`src/rtl/lr_shift_pkg.sv`:
```
// ============================================================================
// Module   : lr_shift_pkg
// Purpose  : Direction and state encodings shared by the word serializer and
//            the receiving left/right shift stage.
// Revision : 1.0 - initial release
// ============================================================================
`default_nettype none

package lr_shift_pkg;

    localparam logic DIR_MSB_FIRST = 1'b0;
    localparam logic DIR_LSB_FIRST = 1'b1;

    localparam logic [0:0] ST_IDLE  = 1'b0;
    localparam logic [0:0] ST_SHIFT = 1'b1;

endpackage

`default_nettype wire

```
`src/rtl/lr_word_hold.sv`:
```
// ============================================================================
// Module   : lr_word_hold
// Purpose  : Single-entry data+direction skid register in front of the shifter.
// Revision : 1.0 - initial release
// ============================================================================
`default_nettype none

module lr_word_hold
    import lr_shift_pkg::*;
#(
    parameter int WIDTH = 8
) (
    input  logic             clk,
    input  logic             rst,
    input  logic [WIDTH-1:0] in_data,
    input  logic             in_dir,
    input  logic             push,
    input  logic             pop,
    output logic [WIDTH-1:0] hold_data,
    output logic             hold_dir,
    output logic             hold_full,
    output logic             in_ready
);

    logic [WIDTH-1:0] r_data;
    logic             r_dir;
    logic             r_full;

    // push only happens while empty and pop only while full, so they never collide
    always_ff @(posedge clk) begin
        if (rst) begin
            r_data <= '0;
            r_dir  <= DIR_MSB_FIRST;
            r_full <= 1'b0;
        end else if (push) begin
            r_data <= in_data;
            r_dir  <= in_dir;
            r_full <= 1'b1;
        end else if (pop) begin
            r_full <= 1'b0;
        end
    end

    assign hold_data = r_data;
    assign hold_dir  = r_dir;
    assign hold_full = r_full;
    assign in_ready  = !r_full;

endmodule

`default_nettype wire

```
`src/rtl/lr_word_serializer.sv`:
```
// ============================================================================
// Module   : lr_word_serializer
// Purpose  : Parallel-to-serial shifter with per-word direction and framing.
// Revision : 1.0 - initial release
// ============================================================================
`default_nettype none

module lr_word_serializer
    import lr_shift_pkg::*;
#(
    parameter int WIDTH = 8
) (
    input  logic             clk,
    input  logic             rst,
    input  logic [WIDTH-1:0] in_data,
    input  logic             in_dir,
    input  logic             in_valid,
    output logic             in_ready,
    input  logic             so_en,
    output logic             so,
    output logic             so_valid,
    output logic             so_first,
    output logic             so_last
);

    localparam int                c_cnt_w = $clog2(WIDTH);
    localparam logic [c_cnt_w-1:0] c_last = c_cnt_w'(WIDTH - 1);
    localparam logic [c_cnt_w-1:0] c_one  = c_cnt_w'(1);

    logic [0:0]         r_state;
    logic [WIDTH-1:0]   r_sreg;
    logic               r_dir;
    logic [c_cnt_w-1:0] r_cnt;
    logic               r_so;
    logic               r_so_valid;
    logic               r_so_first;
    logic               r_so_last;

    logic [WIDTH-1:0]   w_hold_data;
    logic               w_hold_dir;
    logic               w_hold_full;
    logic               w_xfer;
    logic               w_frame_end;
    logic               w_push;
    logic               w_pop;
    logic [WIDTH-1:0]   w_ld_data;
    logic               w_ld_dir;
    logic               w_ld_bit;
    logic               w_nxt_bit;

    assign w_xfer      = in_valid && in_ready;
    assign w_frame_end = (r_state == ST_SHIFT) && so_en && (r_cnt == c_last);
    // a word arriving exactly at the frame boundary bypasses the hold register
    assign w_push      = w_xfer && (r_state == ST_SHIFT) && !w_frame_end;
    assign w_pop       = w_frame_end && w_hold_full;

    assign w_ld_data = w_hold_full ? w_hold_data : in_data;
    assign w_ld_dir  = w_hold_full ? w_hold_dir  : in_dir;
    assign w_ld_bit  = (w_ld_dir == DIR_LSB_FIRST) ? w_ld_data[0] : w_ld_data[WIDTH-1];
    assign w_nxt_bit = (r_dir == DIR_LSB_FIRST) ? r_sreg[1] : r_sreg[WIDTH-2];

    lr_word_hold #(
        .WIDTH (WIDTH)
    ) u_hold (
        .clk       (clk),
        .rst       (rst),
        .in_data   (in_data),
        .in_dir    (in_dir),
        .push      (w_push),
        .pop       (w_pop),
        .hold_data (w_hold_data),
        .hold_dir  (w_hold_dir),
        .hold_full (w_hold_full),
        .in_ready  (in_ready)
    );

    always_ff @(posedge clk) begin
        if (rst) begin
            r_state    <= ST_IDLE;
            r_sreg     <= '0;
            r_dir      <= DIR_MSB_FIRST;
            r_cnt      <= '0;
            r_so       <= 1'b0;
            r_so_valid <= 1'b0;
            r_so_first <= 1'b0;
            r_so_last  <= 1'b0;
        end else begin
            case (r_state)
                ST_IDLE: begin
                    if (w_xfer) begin
                        r_state    <= ST_SHIFT;
                        r_sreg     <= w_ld_data;
                        r_dir      <= w_ld_dir;
                        r_cnt      <= '0;
                        r_so       <= w_ld_bit;
                        r_so_valid <= 1'b1;
                        r_so_first <= 1'b1;
                        r_so_last  <= 1'b0;
                    end
                end
                ST_SHIFT: begin
                    if (so_en) begin
                        if (r_cnt != c_last) begin
                            r_sreg     <= (r_dir == DIR_LSB_FIRST) ? (r_sreg >> 1) : (r_sreg << 1);
                            r_cnt      <= r_cnt + c_one;
                            r_so       <= w_nxt_bit;
                            r_so_first <= 1'b0;
                            r_so_last  <= ((r_cnt + c_one) == c_last);
                        end else if (w_hold_full || w_xfer) begin
                            r_sreg     <= w_ld_data;
                            r_dir      <= w_ld_dir;
                            r_cnt      <= '0;
                            r_so       <= w_ld_bit;
                            r_so_first <= 1'b1;
                            r_so_last  <= 1'b0;
                        end else begin
                            r_state    <= ST_IDLE;
                            r_cnt      <= '0;
                            r_so       <= 1'b0;
                            r_so_valid <= 1'b0;
                            r_so_first <= 1'b0;
                            r_so_last  <= 1'b0;
                        end
                    end
                end
                default: begin
                    r_state <= ST_IDLE;
                end
            endcase
        end
    end

    assign so       = r_so;
    assign so_valid = r_so_valid;
    assign so_first = r_so_first;
    assign so_last  = r_so_last;

endmodule

`default_nettype wire

```
`config.mk`:
```
export PLATFORM = asap7
export DESIGN_NAME = lr_word_serializer
export DESIGN_NICKNAME = d
export VERILOG_FILES = /design/src/rtl/lr_shift_pkg.sv /design/src/rtl/lr_word_hold.sv /design/src/rtl/lr_word_serializer.sv
export SDC_FILE = /design/constraint.sdc
export NUM_CORES = 1
export LEC_CHECK = 0
export ABC_AREA = 1
export BUFFER_PORTS_ARGS = -buffer_cell BUFx2_ASAP7_75t_R
export CAP_MARGIN = 20
export CORE_ASPECT_RATIO = 1.75
export CORE_MARGIN = 1.5
export CORE_UTILIZATION = 55
export CORNER = TC
export CTS_CLUSTER_SIZE = 12
export DETAILED_ROUTE_END_ITERATION = 6
export GPL_ROUTABILITY_DRIVEN = 0
export GPL_TIMING_DRIVEN = 1
export PLACE_DENSITY = 0.84
export SYNTH_ARGS = -nofsm -noshare
export SYNTH_HDL_FRONTEND = slang
export SYNTH_SLANG_ARGS = --single-unit
```
`constraint.sdc`:
```
# times in ps, capacitances in fF
create_clock -name clk -period 257 [get_ports clk]
set_input_delay 38.55 -clock clk [delete_from_list [all_inputs] [get_ports clk]]
set_output_delay 38.55 -clock clk [all_outputs]
set_load 2 [all_outputs]
```
==> out/qor.yml, run 1 <==
route:
  vias: 1605
  drtIter0Drc: 9
  routedWlPerCell_um: 1.28
  avgViaCountPerCell: 5.35
  drcViolationCount: 0
  ant_nets: 0
  drt-pass1-iter-count: 2
  drt_wl_total_um: 383
final_layout:
  drive_gt1_share_pct: 26.1
  antenna_cells: 0
  nFillCells: 255
  syn2layout_area_growth_pct: 14.0
  fin_util_pct: 64.1
  nNetsFinal: 248
  instances_no_fill: 300
  fin_area_um2: 29.3
timing:
  rsz0062_at_grt: "no"
  fin_tns_setup_ps: 0
  slew_headroom_pct: 75.1
  tightest_slew_ps: 79.8
  drv_slew: 0
  finalHoldViolations: 0
  skew_ps: 5.51
  fin_crit_ps: 246
  fmax_mhz: 4070
  setup_viol: 0
  fin_crit_sh_pct: 95.7
min_path:
  min_from: "in_dir"
  hp-class: "input pin to flip-flop"
  holdPathStages: 3
  min_to: "u_hold.hold_dir"
place:
  placed_cells: 295
  port_buffers: 17
  placed_area_um2: 28.8
  hpwl_um: 306
clock_network:
  cts_max_level: 1
  clk_latency_ps: 51
  cts_max_path_buffers: 2
  cts_sinks: 27
  clockRootBuffer: "BUFx2"
  numCtsBuffers: 3
  clk_pin_slew_ps: 45
  cts_tree: "done"
synth:
  synth_cell_types: 24
  yosys.area.top_type: "DFFHQNx1"
  synth_commonest_cells: "NOR2x1 (43), NAND2x1 (30), DFFHQNx1 (27), OAI21x1 (21), INVx1 (19)"
  yosys.area_share.adder_pct: 0
  ys_warn_count: 1
  syn_area_per_cell_um2: 0.121
  ys_top_cells_by_area: "DFFHQNx1 (31%), NOR2x1 (15%), NAND2x1 (10%), OAI21x1 (9.5%), AOI21x1 (7.7%)"
  syn_nets: 226
  netlist.area_leader.share_pct: 30.6
  synthCells: 213
  synth_xor_area_share_pct: 0
  synthArstFlopShare_pct: 0
  synth-simple-area-share_pct: 41.2
  synth.most_common_cell: "NOR2x1"
  synth_comb_area_leader: "simple AND/OR/NAND/NOR gates"
  synth_compound_area_share_pct: 20.6
  syn_area_um2: 25.7
  ys_seq_elements: 27
  synth-seq-area-share_pct: 30.6
  synth_flop_cell: "DFFHQNx1"
floorplanning:
  core-area_um2: 45.7
  dieArea_um2: 98.3
  start_util_pct: 56.2
  row_count: 33
  die_h_um: 12.0
  io_pins: 18
  die_x_um: 8.17
global_route:
  grt_pass1_wl_um: 668
  grt_overflow: 0
  grt_usage_pct: 5.00
  grt_max_degree: 22
  grt_pass1_vias: 1639
outcome:
  outcome: "finished, final reports clean"
power_and_ir_drop:
  powerDensity_nw_per_um2: 9850
  peakVddDrop_v: 0.00528
  p_leak_nw: 22.1
worst_setup_path:
  reg2reg_depth: 5
  r2r_start: "r_cnt[1]"
  endpoint_kind: "flip-flop"
  cpLargestDelayFamily: "simple AND/OR/NAND/NOR gates"
  slowest_stage: "DFFHQNx1"
  reg2reg_slack_ps: 11
  reg2reg_to: "u_hold.hold_data[1]"
  crit_path_cell_trace: "NOR3x1, NAND2x1, NAND2x2, AND2x2, NOR2x1"
  cp_data_arrival_time_ps: 284
  critPathLaunchType: "flip-flop"
  critPathMaxStageDelay_ps: 77
  worstPathMaxFanout: 18
  worstPathRequired_ps: 295
  critPathBufInv: 0
  crit_type: "flip-flop to flip-flop"
flow_run:
  maxCapViolations: 0
[what timing repair did]
| item | CTS | global route |
|---|---|---|
| hold buffers | 0 | 0 |
| setup buffers | 0 | 1 |
| endpoints found under the setup margin | 0 | 7 |
| resized for setup | 0 | 2 |
[cells by family (layout without fill, tap and decap cells)]
family	count (synthesis)	count (layout)
AND/OR/NAND/NOR	110	110
AO/OA/AOI/OAI	45	45
buffers and inverters	31	52
flip-flops	27	27
[worst reg2reg max path: cells and delay by family, from the launching register on]
kind / cells / stage delay [ps]
flops: 1 / 77
simple gates: 5 / 155
[per-stage QoR]
stage	hold slack [ps]	setup slack (ps)	total power, mW
6_report	4.05	11.1	0.289
5_1_grt	0.892	0.725	0.298
4_1_cts	3.04	7.95	0.289
3_5_place_dp	66.3	11.6	0.241
3_3_place_gp	65.9	16.8	0.240
2_1_floorplan	45.5	14.8	0.227
[metal layers]
layer,track usage [%],wire [µm]
M2,9.94,137
M3,11.2,213
M4,0.954,19
M5,1.90,12
M6,0,0
M7,0,0
[how the worst max path moves through the flow]
stage                                 from  cells past startpoint  slack, ps             endpoint
after floorplan           u_hold.hold_full                      5         15            r_sreg[0]
after global placement    u_hold.hold_full                      7         17            r_sreg[2]
after detailed placement  u_hold.hold_full                      7         12            r_sreg[3]
after CTS                 u_hold.hold_full                      7          8            r_sreg[3]
after global routing      u_hold.hold_full                      7        0.7            r_sreg[1]
final                             r_cnt[1]                      5         11  u_hold.hold_data[1]
[state kept, by name (all words and copies together), names as in the netlist]
register and flops:
r_sreg 8, r_dir 1, u_hold.hold_full 1, r_cnt 3, so 1, r_state 1, u_hold.hold_dir 1, so_last 1
so_valid 1, u_hold.hold_data 8, so_first 1
[cell usage in the layout (no fill, tap or decap)]
cell type	netlist	final
NOR2x1	43	43
NAND2x1	30	30
DFFHQNx1	27	26
OAI21x1	21	21
BUFx2	2	21
INVx1	19	19
AND2x2	18	18
AOI21x1	17	17
NOR3x1	9	9
BUFx3	3	5
NAND2x2	3	3
OR2x2	3	3
AO21x1	3	3
INVx4	2	2
INVx2	2	2
OR3x1	2	2
BUFx6f	2	2
NOR2x2	1	1
NAND3x1	1	1
AOI211x1	1	1
OA21x2	1	1
OA211x2	1	1
AOI221x1	1	1
BUFx10	0	1
DFFHQNx2	0	1
[area by class of cell]
| cell class | instances | area [µm²] | area share (%) |
|---|---|---|---|
| sequential | 27 | 7.89 | 26.9 |
| tap | 66 | 1.92 | 6.57 |
| multi-input combinational | 155 | 15.9 | 54.2 |
| timing repair buffer | 25 | 2.17 | 7.42 |
| clock buffer | 4 | 0.292 | 0.996 |
| inverter | 23 | 1.12 | 3.83 |
[power by group]
part | switching (mW) | total [mW] | internal [mW]
registers | 0.00629 | 0.143 | 0.137
clock network | 0.0364 | 0.0524 | 0.0160
logic | 0.0563 | 0.0926 | 0.0363
(Power assumes the default switching activity.)
==> run 2, diff against run 1 <==
BUFFER_PORTS_ARGS = not set   (was -buffer_cell BUFx2_ASAP7_75t_R)
DONT_BUFFER_PORTS = 1   (was not set)
PLACE_DENSITY = 0.81   (was 0.84)
==> run 2 against run 1 <==
Final cell count down 0.67%. Critical path depth unchanged. Clock power up 3%. Flip-flop and latch count unchanged. Total power down 0.37%. Final area down 0.75%.
==> out/qor.yml, run 2 (same netlist as run 1, synthesis figures left out) <==
timing:
  drv_slew: 0
  setup_viol: 0
  fin_crit_sh_pct: 94.9
  rsz0062_at_grt: "no"
  skew_ps: 4.95
  tightest_slew_ps: 122
  fin_tns_setup_ps: 0
  slew_headroom_pct: 61.8
  fmax_mhz: 4100
  finalHoldViolations: 0
  fin_crit_ps: 244
floorplanning:
  dieArea_um2: 98.3
  die_x_um: 8.17
  core-area_um2: 45.7
  row_count: 33
  start_util_pct: 56.2
  io_pins: 18
  die_h_um: 12.0
route:
  ant_nets: 0
  drt_wl_total_um: 388
  vias: 1617
  routedWlPerCell_um: 1.30
  avgViaCountPerCell: 5.43
  drcViolationCount: 0
  drtIter0Drc: 27
  drt-pass1-iter-count: 3
worst_setup_path:
  crit_path_cell_trace: "NAND2x1, OAI21x1, NAND2x2, NOR3x1, NOR2x1"
  slowest_stage: "DFFHQNx2"
  worstPathMaxFanout: 8
  r2r_start: "u_hold.hold_full"
  critPathLaunchType: "flip-flop"
  worstPathRequired_ps: 297
  critPathMaxStageDelay_ps: 83
  crit_type: "flip-flop to flip-flop"
  cp_data_arrival_time_ps: 284
  cp-startpoint: "u_hold.hold_full"
  endpoint_kind: "flip-flop"
place:
  port_buffers: 0
  placed_cells: 277
  hpwl_um: 297
clock_network:
  cts_max_level: 1
  numCtsBuffers: 3
  cts_max_path_buffers: 2
  clockRootBuffer: "BUFx2"
  cts_sinks: 27
  clk_pin_slew_ps: 48
  cts_tree: "done"
  clk_latency_ps: 51
final_layout:
  instances_no_fill: 298
  antenna_cells: 0
  layout_commonest_cell: "NOR2x1"
  final_cell_mix: "NOR2x1 (43), NAND2x1 (30), DFFHQNx1 (25)"
  nNetsFinal: 246
  drive_gt1_share_pct: 25.9
  syn2layout_area_growth_pct: 13.1
global_route:
  grt_pass1_wl_um: 687
  grt_usage_pct: 5.07
  grt_overflow: 0
  grt_max_degree: 20
  grt_pass1_vias: 1631
power_and_ir_drop:
  p_leak_nw: 21.6
  peakVddDrop_v: 0.00473
  powerDensity_nw_per_um2: 9890
outcome:
  outcome: "finished, final reports clean"
min_path:
  min_from: "in_data[3]"
  hp-class: "input pin to flip-flop"
flow_run:
  maxCapViolations: 0
[run 2: cell types whose count changed in the layout (fill, tap and decap cells not counted)]
cell	delta
DFFHQNx1	-1
BUFx10	-1
DFFHQNx2	+1
BUFx6f	+1
BUFx3	-2
[run 2: path summary, 6_finish.rpt]
| kind | end | slack (ps) | cells past startpoint |
|---|---|---|---|
| setup / recovery | r_sreg[6] | 13 | 5 |
| hold / removal | u_hold.hold_data[3] | 0.6 | 3 |
| setup reg to reg | r_sreg[6] | 13 | 5 |
| hold reg to reg | so | 66 | 2 |
[run 2: worst max-delay path, delay by kind of cell, from the launching register on]
| family | cells | cell delay, ps |
|---|---|---|
| AOI/OAI and AO/OA | 1 | 31 |
| and+or+nand+nor | 4 | 116 |
| DFF | 1 | 83 |
[run 2: power by group]
group	internal [mW]	switching, mW	total, mW
clock	0.0160	0.0378	0.0538
combinational	0.0353	0.0543	0.0896
sequential	0.137	0.00675	0.144
[run 2: metal layers]
metal / wire [µm] / GRT usage, % / share of wire, % / vias to the layer above
M5: 19 / 1.90 / 4.9 / 0
M3: 208 / 11.0 / 54 / 41
M2: 139 / 10.2 / 36 / 856
M7: 0 / 0 / 0 / -
M6: 0 / 0 / 0 / 0
M1: - / - / - / 706
M4: 20 / 1.37 / 5.2 / 14
[run 2: what timing repair did]
action / in CTS / in global routing
hold buffers: 11 / 6
hold endpoints to repair: 17 / 6
setup endpoints to repair: 6 / 13
cloned: 0 / 0
pin swaps: 0 / 2
gates resized for setup: 1 / 1
setup buffers: 0 / 0
[run 2: final cells by class]
type                       instances  area (µm²)
timing repair buffer              23        1.94
sequential                        27        7.90
multi-input combinational        155        15.9
tap                               66        1.92
fill                             266        16.7
clock buffer                       4       0.292
inverter                          23        1.12
[run 2: stage by stage]
step | worst slack (ps) | area [µm²] | power (mW) | hold WS (ps) | util [%]
5_1_grt | 0.931 | 29.1 | 0.297 | 0.142 | 63.6
3_5_place_dp | 0.482 | 27.5 | 0.234 | 34.7 | 60.2
3_3_place_gp | 7.19 | 27.5 | 0.233 | 34.4 | 60.2
6_report | 13.2 | 29.1 | 0.287 | 0.551 | 63.6
2_1_floorplan | 14.8 | 25.7 | 0.227 | 45.5 | -
4_1_cts | 5.56 | 28.6 | 0.287 | 0.993 | 62.6
==> run 3, diff against run 2 <==
clock period = 280 ps   (was 257 ps; I/O delays follow)
==> run 3 against run 2 <==
Via count down 0.99%. Global-route usage down 0.097 points. Register-to-register slack about the same. Critical path type unchanged. Largest power group unchanged.
==> out/qor.yml, run 3 (same netlist as run 1, synthesis figures left out) <==
floorplanning:
  io_pins: 18
  start_util_pct: 56.2
  die_h_um: 12.0
  die_x_um: 8.17
  dieArea_um2: 98.3
  core-area_um2: 45.7
  row_count: 33
timing:
  fin_crit_sh_pct: 95.2
  hold_slack_ps: 1.64
  rsz0062_at_grt: "no"
  slew_headroom_pct: 60.8
  finalHoldViolations: 0
  fmax_mhz: 3750
  layout_setup_ws_ps: 13.5
  fin_tns_setup_ps: 0
  setup_viol: 0
  drv_slew: 0
  skew_ps: 7.04
  tightest_slew_ps: 125
  fin_crit_ps: 266
route:
  avgViaCountPerCell: 5.48
  vias: 1601
  wl_m4_um: 22
  drtIter0Drc: 17
  drcViolationCount: 0
  drt-pass1-iter-count: 3
  drt_wl_total_um: 389
  ant_nets: 0
  wl_m3_um: 211
  drt-m2-wl_um: 138
  routedWlPerCell_um: 1.33
clock_network:
  clk_pin_slew_ps: 52
  postCtsSetupBuffers: 0
  clk_latency_ps: 55
  cts_tree: "done"
  numCtsBuffers: 3
  cts_max_path_buffers: 2
  cts_sinks: 27
  cts_max_level: 1
  clockRootBuffer: "BUFx2"
  cts_hold_buf: 10
  cts.repair.resized: 0
global_route:
  grt_usage_pct: 4.98
  grt_max_degree: 22
  grt_pass1_vias: 1614
  grt_pass1_wl_um: 665
  grt_overflow: 0
final_layout:
  layout_commonest_cell: "NOR2x1"
  final_cell_mix: "NOR2x1 (43), NAND2x1 (30), DFFHQNx1 (27)"
  antenna_cells: 0
  instances_no_fill: 292
  multiInputGateArea_um2: 15.9
  nNetsFinal: 240
  nFillCells: 231
  ff_latch_area_um2: 7.87
  drive_gt1_share_pct: 23.0
  syn2layout_area_growth_pct: 12.1
worst_setup_path:
  critPathLaunchType: "flip-flop"
  worstPathMaxFanout: 18
  endpoint_kind: "flip-flop"
  cp_common_cell: "NOR2x1"
  slowest_stage: "DFFHQNx1"
  crit_type: "flip-flop to flip-flop"
  critPathBufInv: 0
  cpLargestDelayFamily: "simple AND/OR/NAND/NOR gates"
  critPathMaxStageDelay_ps: 87
  crit_path_cell_trace: "NOR2x1, NAND2x1, NAND2x2, AND2x2, NOR2x1"
  cp_data_arrival_time_ps: 306
  worstPathRequired_ps: 319
outcome:
  outcome: "finished, final reports clean"
place:
  placed_cells: 275
  port_buffers: 0
  place_ws_ps: 21.5
  hpwl_um: 293
power_and_ir_drop:
  peakVddDrop_v: 0.00502
  p_leak_nw: 21.3
  powerDensity_nw_per_um2: 10200
  power.total_mw: 0.295
flow_run:
  maxCapViolations: 0
min_path:
  hp-class: "input pin to flip-flop"
-- run 3: path summary, 6_finish.rpt --
kind                            startpoint                  end  slack (ps)  cells after the start
worst max-delay path               r_state  u_hold.hold_data[4]          14                      5
worst min-delay path            in_data[7]  u_hold.hold_data[7]           2                      3
worst max register to register     r_state  u_hold.hold_data[4]          14                      5
worst min register to register    so_valid             so_valid          66                      2
-- run 3: where the power goes --
part           internal, mW  switching [mW]
Sequential            0.126         0.00571
Combinational        0.0304          0.0495
Clock                0.0465          0.0373
-- run 3: stage by stage --
| stage | instance area (µm²) | utilization [%] |
|---|---|---|
| 6_report | 28.8 | 63.0 |
| 5_1_grt | 28.8 | 63.0 |
| 2_1_floorplan | 25.7 | - |
| 4_1_cts | 28.6 | 62.6 |
| 3_3_place_gp | 27.2 | 59.5 |
| 3_5_place_dp | 27.2 | 59.5 |
-- run 3: final cells by class --
class,instances,share of cell area [%]
multi-input cells,155,55.1
repair buffers,17,4.71
flip-flops and latches,27,27.3
well taps,66,6.68
inverters,23,3.90
clock buffers,4,2.28
-- run 3: layer usage --
metal	vias up	part of all wire [%]	global-route usage, %
M1	694	-	-
M2	849	35	9.54
M3	43	54	11.3
M4	15	5.7	1.12
M5	0	4.6	1.90
M6	0	0	0
M7	-	0	0
-- run 3: worst register-to-register path, stage by stage, from the launching register on --
cell      delay (ps)
DFFHQNx1          87
NOR2x1            39
NAND2x1           38
NAND2x2           39
AND2x2            38
NOR2x1            11
